**src/rtl/mem_debug_pkg.sv**
```systemverilog
// Shared types and constants for the memory debug UART transmit path.
package mem_debug_pkg;

    localparam int         DBG_FRAME_W   = 42;
    localparam int         DBG_PKT_BYTES = 7;
    localparam logic [7:0] DBG_HEADER    = 8'hA5;

    // Frame field positions: [41] mem type, [40:32] target addr, [31:0] data
    localparam int TYPE_BIT = 41;
    localparam int ADDR_MSB = 40;
    localparam int ADDR_LSB = 32;

    // Byte serializer states
    typedef enum logic [1:0] {
        IDLE  = 2'd0,
        START = 2'd1,
        DATA  = 2'd2,
        STOP  = 2'd3
    } tx_state_t;

    // Packet-level states: waiting for a frame, or shifting out a packet
    typedef enum logic {
        PKT_IDLE = 1'b0,
        PKT_SEND = 1'b1
    } pkt_state_t;

    // Byte idx of a packet: 0 is the header, 1..6 walk the zero-extended
    // 48-bit word from its most significant byte down.
    function automatic logic [7:0] pkt_byte(
        input logic [DBG_FRAME_W-1:0] frame,
        input logic [2:0]             idx,
        input logic [7:0]             header
    );
        logic [47:0] word;
        logic [7:0]  result;
        word = {6'b000000, frame[TYPE_BIT], frame[ADDR_MSB:ADDR_LSB], frame[ADDR_LSB-1:0]};
        case (idx)
            3'd0:    result = header;
            3'd1:    result = word[47:40];
            3'd2:    result = word[39:32];
            3'd3:    result = word[31:24];
            3'd4:    result = word[23:16];
            3'd5:    result = word[15:8];
            3'd6:    result = word[7:0];
            default: result = 8'hFF;
        endcase
        return result;
    endfunction

endpackage

```
**src/rtl/uart_tx_byte.sv**
```systemverilog
// 8N1 byte serializer. Accepts a byte when ready, shifts it LSB first, and
// can chain straight into the next byte on the last cycle of the stop bit so
// consecutive bytes have no gap.
module uart_tx_byte
    import mem_debug_pkg::*;
#(
    parameter int CLKS_PER_BIT = 434
)(
    input  logic       i_clk,
    input  logic       i_rst_n,
    input  logic       i_byte_valid,
    input  logic [7:0] i_byte_data,
    output logic       o_byte_ready,
    output logic       o_byte_done,
    output logic       o_tx
);

    localparam int                BAUD_W    = (CLKS_PER_BIT > 1) ? $clog2(CLKS_PER_BIT) : 1;
    localparam logic [BAUD_W-1:0] BAUD_LAST = BAUD_W'(CLKS_PER_BIT - 1);
    localparam logic [BAUD_W-1:0] BAUD_ONE  = BAUD_W'(1);

    tx_state_t         r_state;
    logic [BAUD_W-1:0] r_baud_cnt;
    logic [2:0]        r_bit_idx;
    logic [7:0]        r_shift;
    logic              r_line;
    logic              w_bit_end;

    assign w_bit_end    = (r_baud_cnt == BAUD_LAST);
    // Done marks the final cycle of the stop bit; a new byte may be taken then.
    assign o_byte_done  = (r_state == STOP) && w_bit_end;
    assign o_byte_ready = (r_state == IDLE) || o_byte_done;
    assign o_tx         = r_line;

    // Bit sequencing: start, eight data bits LSB first, stop; line is registered
    always_ff @(posedge i_clk or negedge i_rst_n) begin
        if (!i_rst_n) begin
            r_state    <= IDLE;
            r_baud_cnt <= '0;
            r_bit_idx  <= 3'd0;
            r_shift    <= 8'h00;
            r_line     <= 1'b1;
        end else begin
            case (r_state)
                IDLE: begin
                    r_baud_cnt <= '0;
                    r_bit_idx  <= 3'd0;
                    if (i_byte_valid) begin
                        r_shift <= i_byte_data;
                        r_line  <= 1'b0;
                        r_state <= START;
                    end else begin
                        r_line  <= 1'b1;
                    end
                end
                START: begin
                    if (w_bit_end) begin
                        r_baud_cnt <= '0;
                        r_bit_idx  <= 3'd0;
                        r_line     <= r_shift[0];
                        r_state    <= DATA;
                    end else begin
                        r_baud_cnt <= r_baud_cnt + BAUD_ONE;
                    end
                end
                DATA: begin
                    if (w_bit_end) begin
                        r_baud_cnt <= '0;
                        if (r_bit_idx == 3'd7) begin
                            r_line  <= 1'b1;
                            r_state <= STOP;
                        end else begin
                            r_bit_idx <= r_bit_idx + 3'd1;
                            r_line    <= r_shift[r_bit_idx + 3'd1];
                        end
                    end else begin
                        r_baud_cnt <= r_baud_cnt + BAUD_ONE;
                    end
                end
                STOP: begin
                    if (w_bit_end) begin
                        r_baud_cnt <= '0;
                        r_bit_idx  <= 3'd0;
                        if (i_byte_valid) begin
                            r_shift <= i_byte_data;
                            r_line  <= 1'b0;
                            r_state <= START;
                        end else begin
                            r_line  <= 1'b1;
                            r_state <= IDLE;
                        end
                    end else begin
                        r_baud_cnt <= r_baud_cnt + BAUD_ONE;
                    end
                end
                default: begin
                    r_state <= IDLE;
                    r_line  <= 1'b1;
                end
            endcase
        end
    end

endmodule

```
**src/rtl/mem_debug_uart_tx.sv**
```systemverilog
// Memory debug read-back transmitter: buffers 42-bit frames (one active,
// one pending) and sends each as a 7-byte UART packet led by a header byte.
module mem_debug_uart_tx
    import mem_debug_pkg::*;
#(
    parameter int         CLKS_PER_BIT = 434,
    parameter logic [7:0] HEADER_BYTE  = DBG_HEADER
)(
    input  logic                   clk,
    input  logic                   reset_n,
    input  logic [DBG_FRAME_W-1:0] tx_frame_in,
    input  logic                   tx_frame_valid,
    output logic                   uart_tx,
    output logic                   tx_busy,
    output logic                   tx_done,
    output logic                   tx_overflow
);

    localparam logic [2:0] LAST_BYTE = 3'(DBG_PKT_BYTES - 1);

    pkt_state_t             r_pkt_state;
    logic [DBG_FRAME_W-1:0] r_active;
    logic [DBG_FRAME_W-1:0] r_pend;
    logic                   r_pend_valid;
    logic [2:0]             r_byte_idx;
    logic                   r_busy;
    logic                   r_done;
    logic                   r_overflow;

    logic       w_byte_valid;
    logic [7:0] w_byte_data;
    logic       w_byte_ready;
    logic       w_byte_done;
    logic       w_tx_line;

    // Byte offered to the serializer: header at packet start, then frame bytes
    always_comb begin
        w_byte_valid = 1'b0;
        w_byte_data  = HEADER_BYTE;
        if (r_pkt_state == PKT_IDLE) begin
            w_byte_valid = r_pend_valid || tx_frame_valid;
            w_byte_data  = HEADER_BYTE;
        end else begin
            w_byte_valid = (r_byte_idx < LAST_BYTE);
            w_byte_data  = pkt_byte(r_active, r_byte_idx + 3'd1, HEADER_BYTE);
        end
    end

    // Packet FSM with pending slot, byte counter and done/overflow pulses
    always_ff @(posedge clk or negedge reset_n) begin
        if (!reset_n) begin
            r_pkt_state  <= PKT_IDLE;
            r_active     <= '0;
            r_pend       <= '0;
            r_pend_valid <= 1'b0;
            r_byte_idx   <= 3'd0;
            r_busy       <= 1'b0;
            r_done       <= 1'b0;
            r_overflow   <= 1'b0;
        end else begin
            r_done     <= 1'b0;
            r_overflow <= 1'b0;
            case (r_pkt_state)
                PKT_IDLE: begin
                    r_byte_idx <= 3'd0;
                    if (w_byte_ready && r_pend_valid) begin
                        // Pending frame wins; a same-cycle strobe refills the slot
                        r_active    <= r_pend;
                        r_pkt_state <= PKT_SEND;
                        r_busy      <= 1'b1;
                        if (tx_frame_valid) begin
                            r_pend <= tx_frame_in;
                        end else begin
                            r_pend_valid <= 1'b0;
                        end
                    end else if (w_byte_ready && tx_frame_valid) begin
                        r_active    <= tx_frame_in;
                        r_pkt_state <= PKT_SEND;
                        r_busy      <= 1'b1;
                    end else begin
                        r_busy <= 1'b0;
                    end
                end
                PKT_SEND: begin
                    if (tx_frame_valid) begin
                        if (r_pend_valid) begin
                            r_overflow <= 1'b1;
                        end else begin
                            r_pend       <= tx_frame_in;
                            r_pend_valid <= 1'b1;
                        end
                    end
                    if (w_byte_done) begin
                        if (r_byte_idx < LAST_BYTE) begin
                            r_byte_idx <= r_byte_idx + 3'd1;
                        end else begin
                            r_pkt_state <= PKT_IDLE;
                            r_busy      <= 1'b0;
                            r_done      <= 1'b1;
                        end
                    end
                end
                default: begin
                    r_pkt_state <= PKT_IDLE;
                    r_busy      <= 1'b0;
                end
            endcase
        end
    end

    uart_tx_byte #(
        .CLKS_PER_BIT (CLKS_PER_BIT)
    ) u_byte (
        .i_clk        (clk),
        .i_rst_n      (reset_n),
        .i_byte_valid (w_byte_valid),
        .i_byte_data  (w_byte_data),
        .o_byte_ready (w_byte_ready),
        .o_byte_done  (w_byte_done),
        .o_tx         (w_tx_line)
    );

    assign uart_tx     = w_tx_line;
    assign tx_busy     = r_busy;
    assign tx_done     = r_done;
    assign tx_overflow = r_overflow;

endmodule
```
**config.mk**
```make
export PLATFORM = asap7
export DESIGN_NAME = mem_debug_uart_tx
export DESIGN_NICKNAME = d
export VERILOG_FILES = /design/src/rtl/mem_debug_pkg.sv /design/src/rtl/uart_tx_byte.sv /design/src/rtl/mem_debug_uart_tx.sv
export SDC_FILE = /design/constraint.sdc
export NUM_CORES = 1
export LEC_CHECK = 0
export BUFFER_PORTS_ARGS = -buffer_cell BUFx2_ASAP7_75t_R
export CORE_MARGIN = 2
export CORE_UTILIZATION = 40
export CORNER = TC
export DETAILED_ROUTE_END_ITERATION = 10
export GPL_TIMING_DRIVEN = 0
export RECOVER_POWER = 100
export SLEW_MARGIN = 20
export SYNTH_ARGS = -nofsm -noshare
export SYNTH_HDL_FRONTEND = slang
export SYNTH_SLANG_ARGS = --single-unit
export TNS_END_PERCENT = 1
```
**constraint.sdc**
```tcl
# times in ps, capacitances in fF
create_clock -name clk -period 302 [get_ports clk]
set_input_delay 30.2 -clock clk [delete_from_list [all_inputs] [get_ports clk]]
set_output_delay 30.2 -clock clk [all_outputs]
set_load 1 [all_outputs]
```
==> impl_metrics.py, run 1 <==
metrics = {
    "clock_network": {
        "clk_pin_slew_ps": 14,
        "insertion_delay_ps": 84,
        "numClockSinks": 115,
        "cts_root_buf": "BUFx4",
        "htree_levels": 4,
        "tritoncts": "built",
        "cts_buffer_depth": 2,
        "cts_buffers": 17,
    },
    "sta": {
        "hold_viol_final": 0,
        "skew_ps": 5.75,
        "fin_crit_ps": 318,
        "drv_slew": 0,
        "tns_ps": -844,
        "rsz0062_at_grt": "yes",
        "fin_crit_sh_pct": 105,
        "fin_ws_ps": -16.1,
        "tightest_slew_ps": 213,
        "finalSetupViolCount": 87,
        "whs_ps": 3.19,
        "maxSlewHeadroom_pct": 33.3,
        "fmax_mhz": 3140,
    },
    "routing": {
        "ant_nets": 0,
        "drt_iter0_markers": 213,
        "wl_per_cell_um": 2.10,
        "viasPerCell": 6.85,
        "drt-pass1-iter-count": 4,
        "drt-total-wl_um": 2160,
        "drc": 0,
        "via_count": 7044,
    },
    "setup_path": {
        "reg2regPathDepth": 7,
        "worstPathArrival_ps": 381,
        "max_stage_delay_ps": 67,
        "critPathCaptureType": "flop",
        "required_ps": 365,
        "critical_path.n_buffers_inverters": 2,
        "rrSetupSlack_ps": -16,
        "cp_common_cell": "BUFx6f",
        "path_delay_family": "simple AND/OR/NAND/NOR gates",
        "path_class": "reg2reg",
        "crit_chain": "OR4x1 > OR5x1 > OAI21x1 > AO21x2 > BUFx6f > BUFx6f > AO22x2",
        "r2r-start": "u_byte.r_baud_cnt[7]",
        "r2r-end": "r_pend[8]",
        "worstPathMaxFanout": 5,
        "slowest_stage": "DFFASRHQNx1",
        "crit_path_start_kind": "flop",
    },
    "placed_design": {
        "dp_hpwl_um": 1530,
        "placed_area_sq_um": 105,
        "numPortBuffers": 48,
        "gp_congestion": 0.565,
        "place_inst": 883,
    },
    "die": {
        "initial_utilization_pct": 41.1,
        "chipWidth_um": 19.2,
        "std_cell_rows": 55,
        "die_area_sq_um": 367,
        "core-area_sq_um": 224,
        "die_h_um": 19.2,
        "io_pins": 49,
    },
    "power": {
        "p_sw_share_pct": 24.2,
        "total_power_w": 0.000920,
        "p_comb_share_pct": 6.1,
        "p_int_w": 0.000697,
        "p_seq_share_pct": 38.1,
        "power_frac_clock_pct": 55.8,
        "p_switching_w": 0.000223,
        "power.leakage_nw": 115,
        "p_per_area_mw_per_mm2": 7710,
        "irDropWorstVdd_uv": 3910,
    },
    "yosys": {
        "synth_cells": 609,
        "synth.avg_cell_area_sq_um": 0.151,
        "synth_top_area_share_pct": 47.4,
        "ys_top_cells_by_area": "DFFASRHQNx1 (47%), AO22x2 (6.3%), AND3x1 (5.5%)",
        "ys_seq_area_share_pct": 47.4,
        "yosys_warnings": 1,
        "synth_cell_types": 38,
        "synth_top_area_cell": "DFFASRHQNx1",
        "syn_area_sq_um": 92.0,
        "ys_ff_latch": 115,
    },
    "min_path": {
        "min_to": "r_pend[3]",
        "hold_path_depth": 4,
        "hold_path_startpoint": "tx_frame_in[3]",
        "hold_path.class": "in2reg",
    },
    "outcome": {
        "status": "complete, but fails checks",
        "violations": "setup timing",
    },
    "final_layout": {
        "diodes": 0,
        "final_common_cell": "BUFx2",
        "most-common-layout-cells": "BUFx2 (181), DFFASRHQNx1 (115), TIEHIx1 (115)",
        "final_layout_size_suffix_gt1_share_pct": 40.0,
        "finalNetCount": 951,
        "fin_cells": 1029,
        "finalInstanceArea_sq_um": 119,
        "areaGrowthSynthToFinish_pct": 29.7,
    },
    "grt": {
        "overflow": 0,
        "grt_pass1_wl_um": 3380,
        "grt_max_degree": 47,
        "grt.total_usage_pct": 7.10,
        "grt_pass1_vias": 6545,
    },
    "flow_run": {
        "drv_cap": 0,
    },
}
## state kept, by name (all words and copies together) (netlist names)
register and count:
r_pend 42, u_byte.o_tx 1, tx_busy 1, u_byte.r_state 2
u_byte.r_bit_idx 3, r_byte_idx 3, r_pend_valid 1, u_byte.r_baud_cnt 9
r_pkt_state 1, r_active 42, u_byte.r_shift 8, tx_done 1
tx_overflow 1
## through the flow
stage	setup WS, ps	utilization (%)
floorplan	-1.34	-
global placement	-29.6	46.3
detailed placement	-31.1	46.7
CTS	-26.3	52.9
global route	-25.6	53.3
finish	-16.1	53.3
## Yosys cell counts (all sizes together)
library cell / number
DFFASRHQN: 115
AND3: 58
NOR2: 55
NAND2: 53
BUF: 49
AO22: 43
OA21: 43
AOI21: 39
AO21: 31
INV: 29
OR3: 16
AND2: 15
OAI21: 12
OA211: 10
OR4: 7
AO221: 4
AO32: 4
OR2: 4
AND4: 3
OAI22: 3
AOI211: 2
AOI22: 2
XNOR2: 2
XOR2: 2
AND5: 1
AOI221: 1
NAND3: 1
OA222: 1
OA22: 1
OA31: 1
OR5: 1
TIEHI: 1
## cells by family (layout without fill, tap and decap cells)
| kind of cell | Yosys count | count (layout) | share of synthesized area (%) |
|---|---|---|---|
| AOI/OAI and AO/OA | 197 | 197 | 25.4 |
| xor gates and xnor gates | 4 | 4 | 0.698 |
| other | 1 | 115 | 0.0476 |
| DFF | 115 | 115 | 47.4 |
| buffers and inverters | 78 | 274 | 5.76 |
| and+or+nand+nor | 214 | 214 | 20.7 |
## area by class of cell
class	count	area (sq um)
Clock inverter	7	0.525
Multi-Input combinational cell	415	43.1
Timing Repair Buffer	165	12.6
Sequential cell	115	43.6
Inverter	29	1.27
Clock buffer	25	4.69
Fill cell	1177	104
Tie cell	115	5.03
Buffer	48	5.28
Tap cell	110	3.21
## worst max-delay path by stage
stage,startpoint,endpoint,slack [ps],cells past startpoint
after global routing,u_byte.r_baud_cnt[7],r_pend[8],-26,7
after global placement,u_byte.r_baud_cnt[0],r_active[2],-30,7
after floorplan,u_byte.r_baud_cnt[0],r_active[0],-1,7
after CTS,u_byte.r_baud_cnt[0],r_pend[8],-26,8
after detailed placement,u_byte.r_baud_cnt[0],r_active[5],-31,7
final,u_byte.r_baud_cnt[7],r_pend[8],-16,7
## worst min-delay path, delay by kind of cell
family | cells | cell delay (ps)
compound gates | 1 | 20
buf+inv | 3 | 51
## layer usage
metal / routed length, um / track usage, % / vias up
M7: 0 / 0 / -
M6: 0 / 0 / 0
M5: 64 / 2.00 / 0
M4: 136 / 1.64 / 54
M3: 1110 / 14.5 / 340
M2: 852 / 16.4 / 4031
M1: - / - / 2619
## power by group through the flow
stage	Clock, W	Combinational, W	Sequential [W]
global placement	0	0.0000330	0.000360
CTS	0.000520	0.0000567	0.000351
finish	0.000513	0.0000560	0.000351
floorplan	0	0.0000107	0.000359
detailed placement	0	0.0000373	0.000359
global route	0.000534	0.0000596	0.000351
## repair_timing
item,CTS,global route
pin swaps,44,10
hold buffers,89,10
hold endpoints to repair,71,10
gates cloned,3,0
resized for setup,24,13
setup endpoints to repair,96,97
setup buffers,8,5
Power figures use the tool's default switching activity.
==> run 2, diff against run 1 <==
Settings changed: CTS_CLUSTER_DIAMETER set to 30, PLACE_DENSITY set to 0.62, REMOVE_ABC_BUFFERS set to 1.
==> impl_metrics.py, run 2 (same netlist as run 1, synthesis figures left out) <==
metrics = {
    "grt": {
        "grt_max_degree": 48,
        "grt_pass1_wl_um": 3340,
        "grt_pass1_vias": 6404,
        "grt.total_usage_pct": 7.03,
        "overflow": 0,
    },
    "setup_path": {
        "crit_path_start_kind": "flop",
        "worstPathArrival_ps": 377,
        "worstPathMaxFanout": 9,
        "path_class": "reg2reg",
        "critPathCaptureType": "flop",
        "required_ps": 363,
        "rrSetupSlack_ps": -14,
    },
    "sta": {
        "hold_viol_final": 0,
        "tightest_slew_ps": 223,
        "finalSetupViolCount": 84,
        "fin_crit_sh_pct": 105,
        "fmax_mhz": 3160,
        "rsz0062_at_grt": "yes",
        "skew_ps": 11.1,
        "whs_ps": 5.07,
        "fin_crit_ps": 316,
        "drv_slew": 0,
        "fin_ws_ps": -14.2,
        "maxSlewHeadroom_pct": 30.2,
        "tns_ps": -725,
    },
    "routing": {
        "wl_per_cell_um": 2.06,
        "drt_iter0_markers": 170,
        "m2_length_um": 826,
        "drt-pass1-iter-count": 4,
        "drc": 0,
        "wl_m4_um": 165,
        "maxUsedRoutingLayer": "M5",
        "drt-total-wl_um": 2180,
        "via_count": 7196,
        "ant_nets": 0,
        "viasPerCell": 6.83,
        "route.m3.wl_um": 1110,
    },
    "placed_design": {
        "gp_congestion": 0.534,
        "numPortBuffers": 48,
        "place_inst": 856,
        "dp_hpwl_um": 1300,
    },
    "final_layout": {
        "diodes": 0,
        "final_common_cell": "BUFx2",
        "multiInputGateArea_sq_um": 43.8,
        "finish.utilization_pct": 54.9,
        "fin_cells": 1054,
        "most-common-layout-cells": "BUFx2 (177), DFFASRHQNx1 (115), TIEHIx1 (115)",
        "reg.largest.list": "r_active: 42 flops, r_pend: 42 flops, u_byte.r_baud_cnt: 9 flops",
        "final_layout_size_suffix_gt1_share_pct": 42.1,
        "regArea_sq_um": 43.6,
        "fillers": 1106,
        "areaGrowthSynthToFinish_pct": 33.6,
        "finalNetCount": 978,
    },
    "clock_network": {
        "cts_root_buf": "BUFx4",
        "insertion_delay_ps": 88,
        "numClockSinks": 115,
        "cts_buffer_depth": 2,
        "clk_pin_slew_ps": 14,
        "htree_levels": 4,
        "tritoncts": "built",
        "cts_buffers": 17,
    },
    "outcome": {
        "status": "complete, but fails checks",
        "violations": "setup timing",
    },
    "die": {
        "io_pins": 49,
        "std_cell_rows": 55,
        "die_area_sq_um": 367,
        "core-area_sq_um": 224,
        "chipWidth_um": 19.2,
        "die_h_um": 19.2,
        "initial_utilization_pct": 41.1,
    },
    "power": {
        "power.leakage_nw": 122,
        "irDropWorstVdd_uv": 3790,
        "p_per_area_mw_per_mm2": 7850,
    },
    "min_path": {
        "hold_path.class": "in2reg",
    },
    "flow_run": {
        "drv_cap": 0,
    },
}
run 2: cell types whose count changed in the layout (fill, tap and decap cells not counted), moves of 4 or more:
cell and change:
BUFx3 +13, BUFx10 +4, INVx3 -5, BUFx2 -4, BUFx6f +14
run 2: final timing paths:
path / start / to / cells past startpoint
worst max-delay path: u_byte.r_baud_cnt[0] / r_active[4] / 8
worst min-delay path: tx_frame_in[5] / r_pend[5] / 4
worst max register to register: u_byte.r_baud_cnt[0] / r_active[4] / 8
worst min register to register: r_active[40] / r_active[40] / 1
max in group asynchronous: reset_n / u_byte.o_tx / 5
min in group asynchronous: reset_n / r_pend[20] / 5
run 2: timing repair:
action	in CTS	in global routing
hold buffers	89	36
endpoints found under the hold margin	69	36
pin swaps	11	15
setup buffers	23	13
gates resized for setup	19	5
endpoints found under the setup margin	97	93
cloned	8	0
run 2: routing by layer:
layer,vias to the layer above,track usage [%]
M1,2682,-
M2,4085,15.8
M3,376,14.4
M4,53,1.94
M5,0,2.02
M6,0,0
M7,-,0
run 2: cell type report:
cell class                      instances  area share (%)
Clock buffer                           30            4.55
Inverter                               29            1.08
Multi-Input combinational cell        421            35.7
Sequential cell                       115            35.5
Tap cell                              110            2.61
Tie cell                              115            4.09
Timing Repair Buffer                  234            16.5
run 2: critical path, cell delays in order, from the launching register on:
cell,delay [ps]
DFFASRHQNx1,62
OR4x1,40
OR5x1,50
OAI21x1,22
BUFx6f,28
NAND2x2,18
BUFx6f,27
BUFx6f,23
AOI21x1,13
run 2: metrics by stage:
step	worst slack [ps]	cell area, sq um	total power, W
floorplan	-487	92.9	0.000369
global placement	-625	99.6	0.000393
detailed placement	-115	104	0.000395
CTS	-16.6	120	0.000963
global route	-19.7	123	0.000988
finish	-14.2	123	0.000965
run 2: report_power, final:
part / internal (W) / switching [W]
Clock: 0.000372 / 0.000179
Sequential: 0.000351 / 0
Combinational: 0.0000287 / 0.0000333
==> run 3, diff against run 2 <==
Settings changed: CORE_MARGIN 2 to 2.5.
==> impl_metrics.py, run 3 (same netlist as run 1, synthesis figures left out) <==
metrics = {
    "outcome": {
        "status": "complete, but fails checks",
        "violations": "setup timing",
    },
    "grt": {
        "grt_pass1_wl_um": 3340,
        "overflow": 0,
        "grt_pass1_vias": 6532,
        "grt_max_degree": 49,
        "grt.total_usage_pct": 6.22,
    },
    "setup_path": {
        "worstPathArrival_ps": 398,
        "crit_chain": "OR4x1 > OR5x1 > OAI21x1 > BUFx6f > NAND2x2 > BUFx6f > BUFx12f > AO22x1",
        "worstPathMaxFanout": 10,
        "critical_path.n_buffers_inverters": 3,
        "r2r-start": "u_byte.r_baud_cnt[8]",
        "cp_common_cell": "BUFx6f",
        "critPathCaptureType": "flop",
        "max_stage_delay_ps": 64,
        "crit_path_start_kind": "flop",
        "r2r-end": "r_active[9]",
        "rrSetupSlack_ps": -20,
        "path_delay_family": "simple AND/OR/NAND/NOR gates",
        "reg2regPathDepth": 8,
        "path_class": "reg2reg",
        "required_ps": 378,
        "crit_start": "u_byte.r_baud_cnt[8]",
        "slowest_stage": "DFFASRHQNx1",
    },
    "die": {
        "die_h_um": 20.2,
        "io_pins": 49,
        "initial_utilization_pct": 41.0,
        "std_cell_rows": 55,
        "core-area_sq_um": 225,
        "chipWidth_um": 20.2,
        "die_area_sq_um": 407,
    },
    "sta": {
        "fin_crit_ps": 322,
        "finalSetupViolCount": 87,
        "maxSlewHeadroom_pct": 30.6,
        "skew_ps": 6.50,
        "hold_viol_final": 0,
        "fmax_mhz": 3100,
        "fin_crit_sh_pct": 107,
        "drv_slew": 0,
        "tns_ps": -1162,
        "rsz0062_at_grt": "yes",
        "fin_ws_ps": -20.4,
        "tightest_slew_ps": 222,
        "whs_ps": 3.42,
    },
    "power": {
        "power.leakage_nw": 121,
        "p_per_area_mw_per_mm2": 7730,
        "irDropWorstVdd_uv": 4160,
    },
    "routing": {
        "ant_nets": 0,
        "drt-pass1-iter-count": 4,
        "drc": 0,
        "wl_per_cell_um": 2.03,
        "drt-total-wl_um": 2120,
        "via_count": 7113,
        "viasPerCell": 6.82,
        "drt_iter0_markers": 195,
    },
    "final_layout": {
        "multiInputGateArea_sq_um": 43.7,
        "finalInstanceArea_sq_um": 122,
        "regArea_sq_um": 43.6,
        "finalNetCount": 967,
        "final_layout_size_suffix_gt1_share_pct": 41.6,
        "areaGrowthSynthToFinish_pct": 32.6,
        "diodes": 0,
        "fillers": 1095,
        "reg.largest.list": "r_active: 42 flops, r_pend: 42 flops, u_byte.r_baud_cnt: 9 flops",
        "final_common_cell": "BUFx2",
        "most-common-layout-cells": "BUFx2 (171), DFFASRHQNx1 (115), TIEHIx1 (115)",
    },
    "placed_design": {
        "gp_congestion": 0.523,
        "pre_cts_ws_ps": -134,
        "dp_hpwl_um": 1310,
        "placed_area_sq_um": 104,
        "numPortBuffers": 48,
    },
    "clock_network": {
        "cts_root_buf": "BUFx4",
        "tritoncts": "built",
        "insertion_delay_ps": 85,
        "numClockSinks": 115,
        "cts_buffers": 17,
        "htree_levels": 4,
        "cts_buffer_depth": 2,
        "clk_pin_slew_ps": 13,
    },
    "min_path": {
        "hold_path.class": "in2reg",
        "min_to": "r_pend[15]",
        "hold_path_startpoint": "tx_frame_in[15]",
        "hold_path_depth": 4,
    },
    "flow_run": {
        "drv_cap": 0,
    },
}
==> run 3: power by group <==
group / internal, W / switching (W)
Sequential: 0.000351 / 0
Combinational: 0.0000276 / 0.0000331
Clock: 0.000352 / 0.000179
Total: 0.000730 / 0.000213
==> run 3: routing by layer <==
layer | part of all wire [%] | track usage (%) | wire, um | up-vias
M1 | - | - | - | 2657
M4 | 8.5 | 2.20 | 180 | 56
M2 | 38 | 13.8 | 814 | 4041
M6 | 0 | 0 | 0 | 0
M7 | 0 | 0 | 0 | -
M3 | 50 | 12.5 | 1050 | 359
M5 | 3.4 | 1.78 | 71 | 0
==> run 3: worst register-to-register path, stage by stage, from the launching register on <==
cell and delay [ps]:
DFFASRHQNx1 64, OR4x1 44, OR5x1 49, OAI21x1 32
BUFx6f 28, NAND2x2 11, BUFx6f 28, BUFx12f 27
AO22x1 32
==> run 3: what timing repair did <==
item,CTS,global route
gates resized for setup,20,1
pin swaps,48,10
hold endpoints to repair,78,30
hold buffers,89,30
setup buffers,20,13
setup endpoints to repair,97,91
cloned,5,0
==> run 3: final cells by class <==
cell class              instances  area share (%)
well taps                     110            2.63
inverters                      29            1.09
clock buffers                  29            4.33
tie cells                     115            4.13
repair buffers                225            16.2
multi-input cells             419            35.8
flip-flops and latches        115            35.8
clock inverters                 1          0.0598
==> run 3: how the worst max path moves through the flow <==
stage	slack (ps)	depth (start not counted)	to
after CTS	-22	5	u_byte.o_tx
after global routing	-25	8	r_active[9]
after detailed placement	-134	6	r_active[9]
after global placement	-633	4	r_active[9]
after floorplan	-487	4	r_active[16]
final	-20	8	r_active[9]
==> run 3: through the flow <==
stage,power (W),util (%),std cells
CTS,0.000943,53.0,1000
finish,0.000943,54.3,1043
detailed placement,0.000395,46.1,856
global placement,0.000393,44.4,832
global route,0.000966,54.3,1043
floorplan,0.000369,-,674
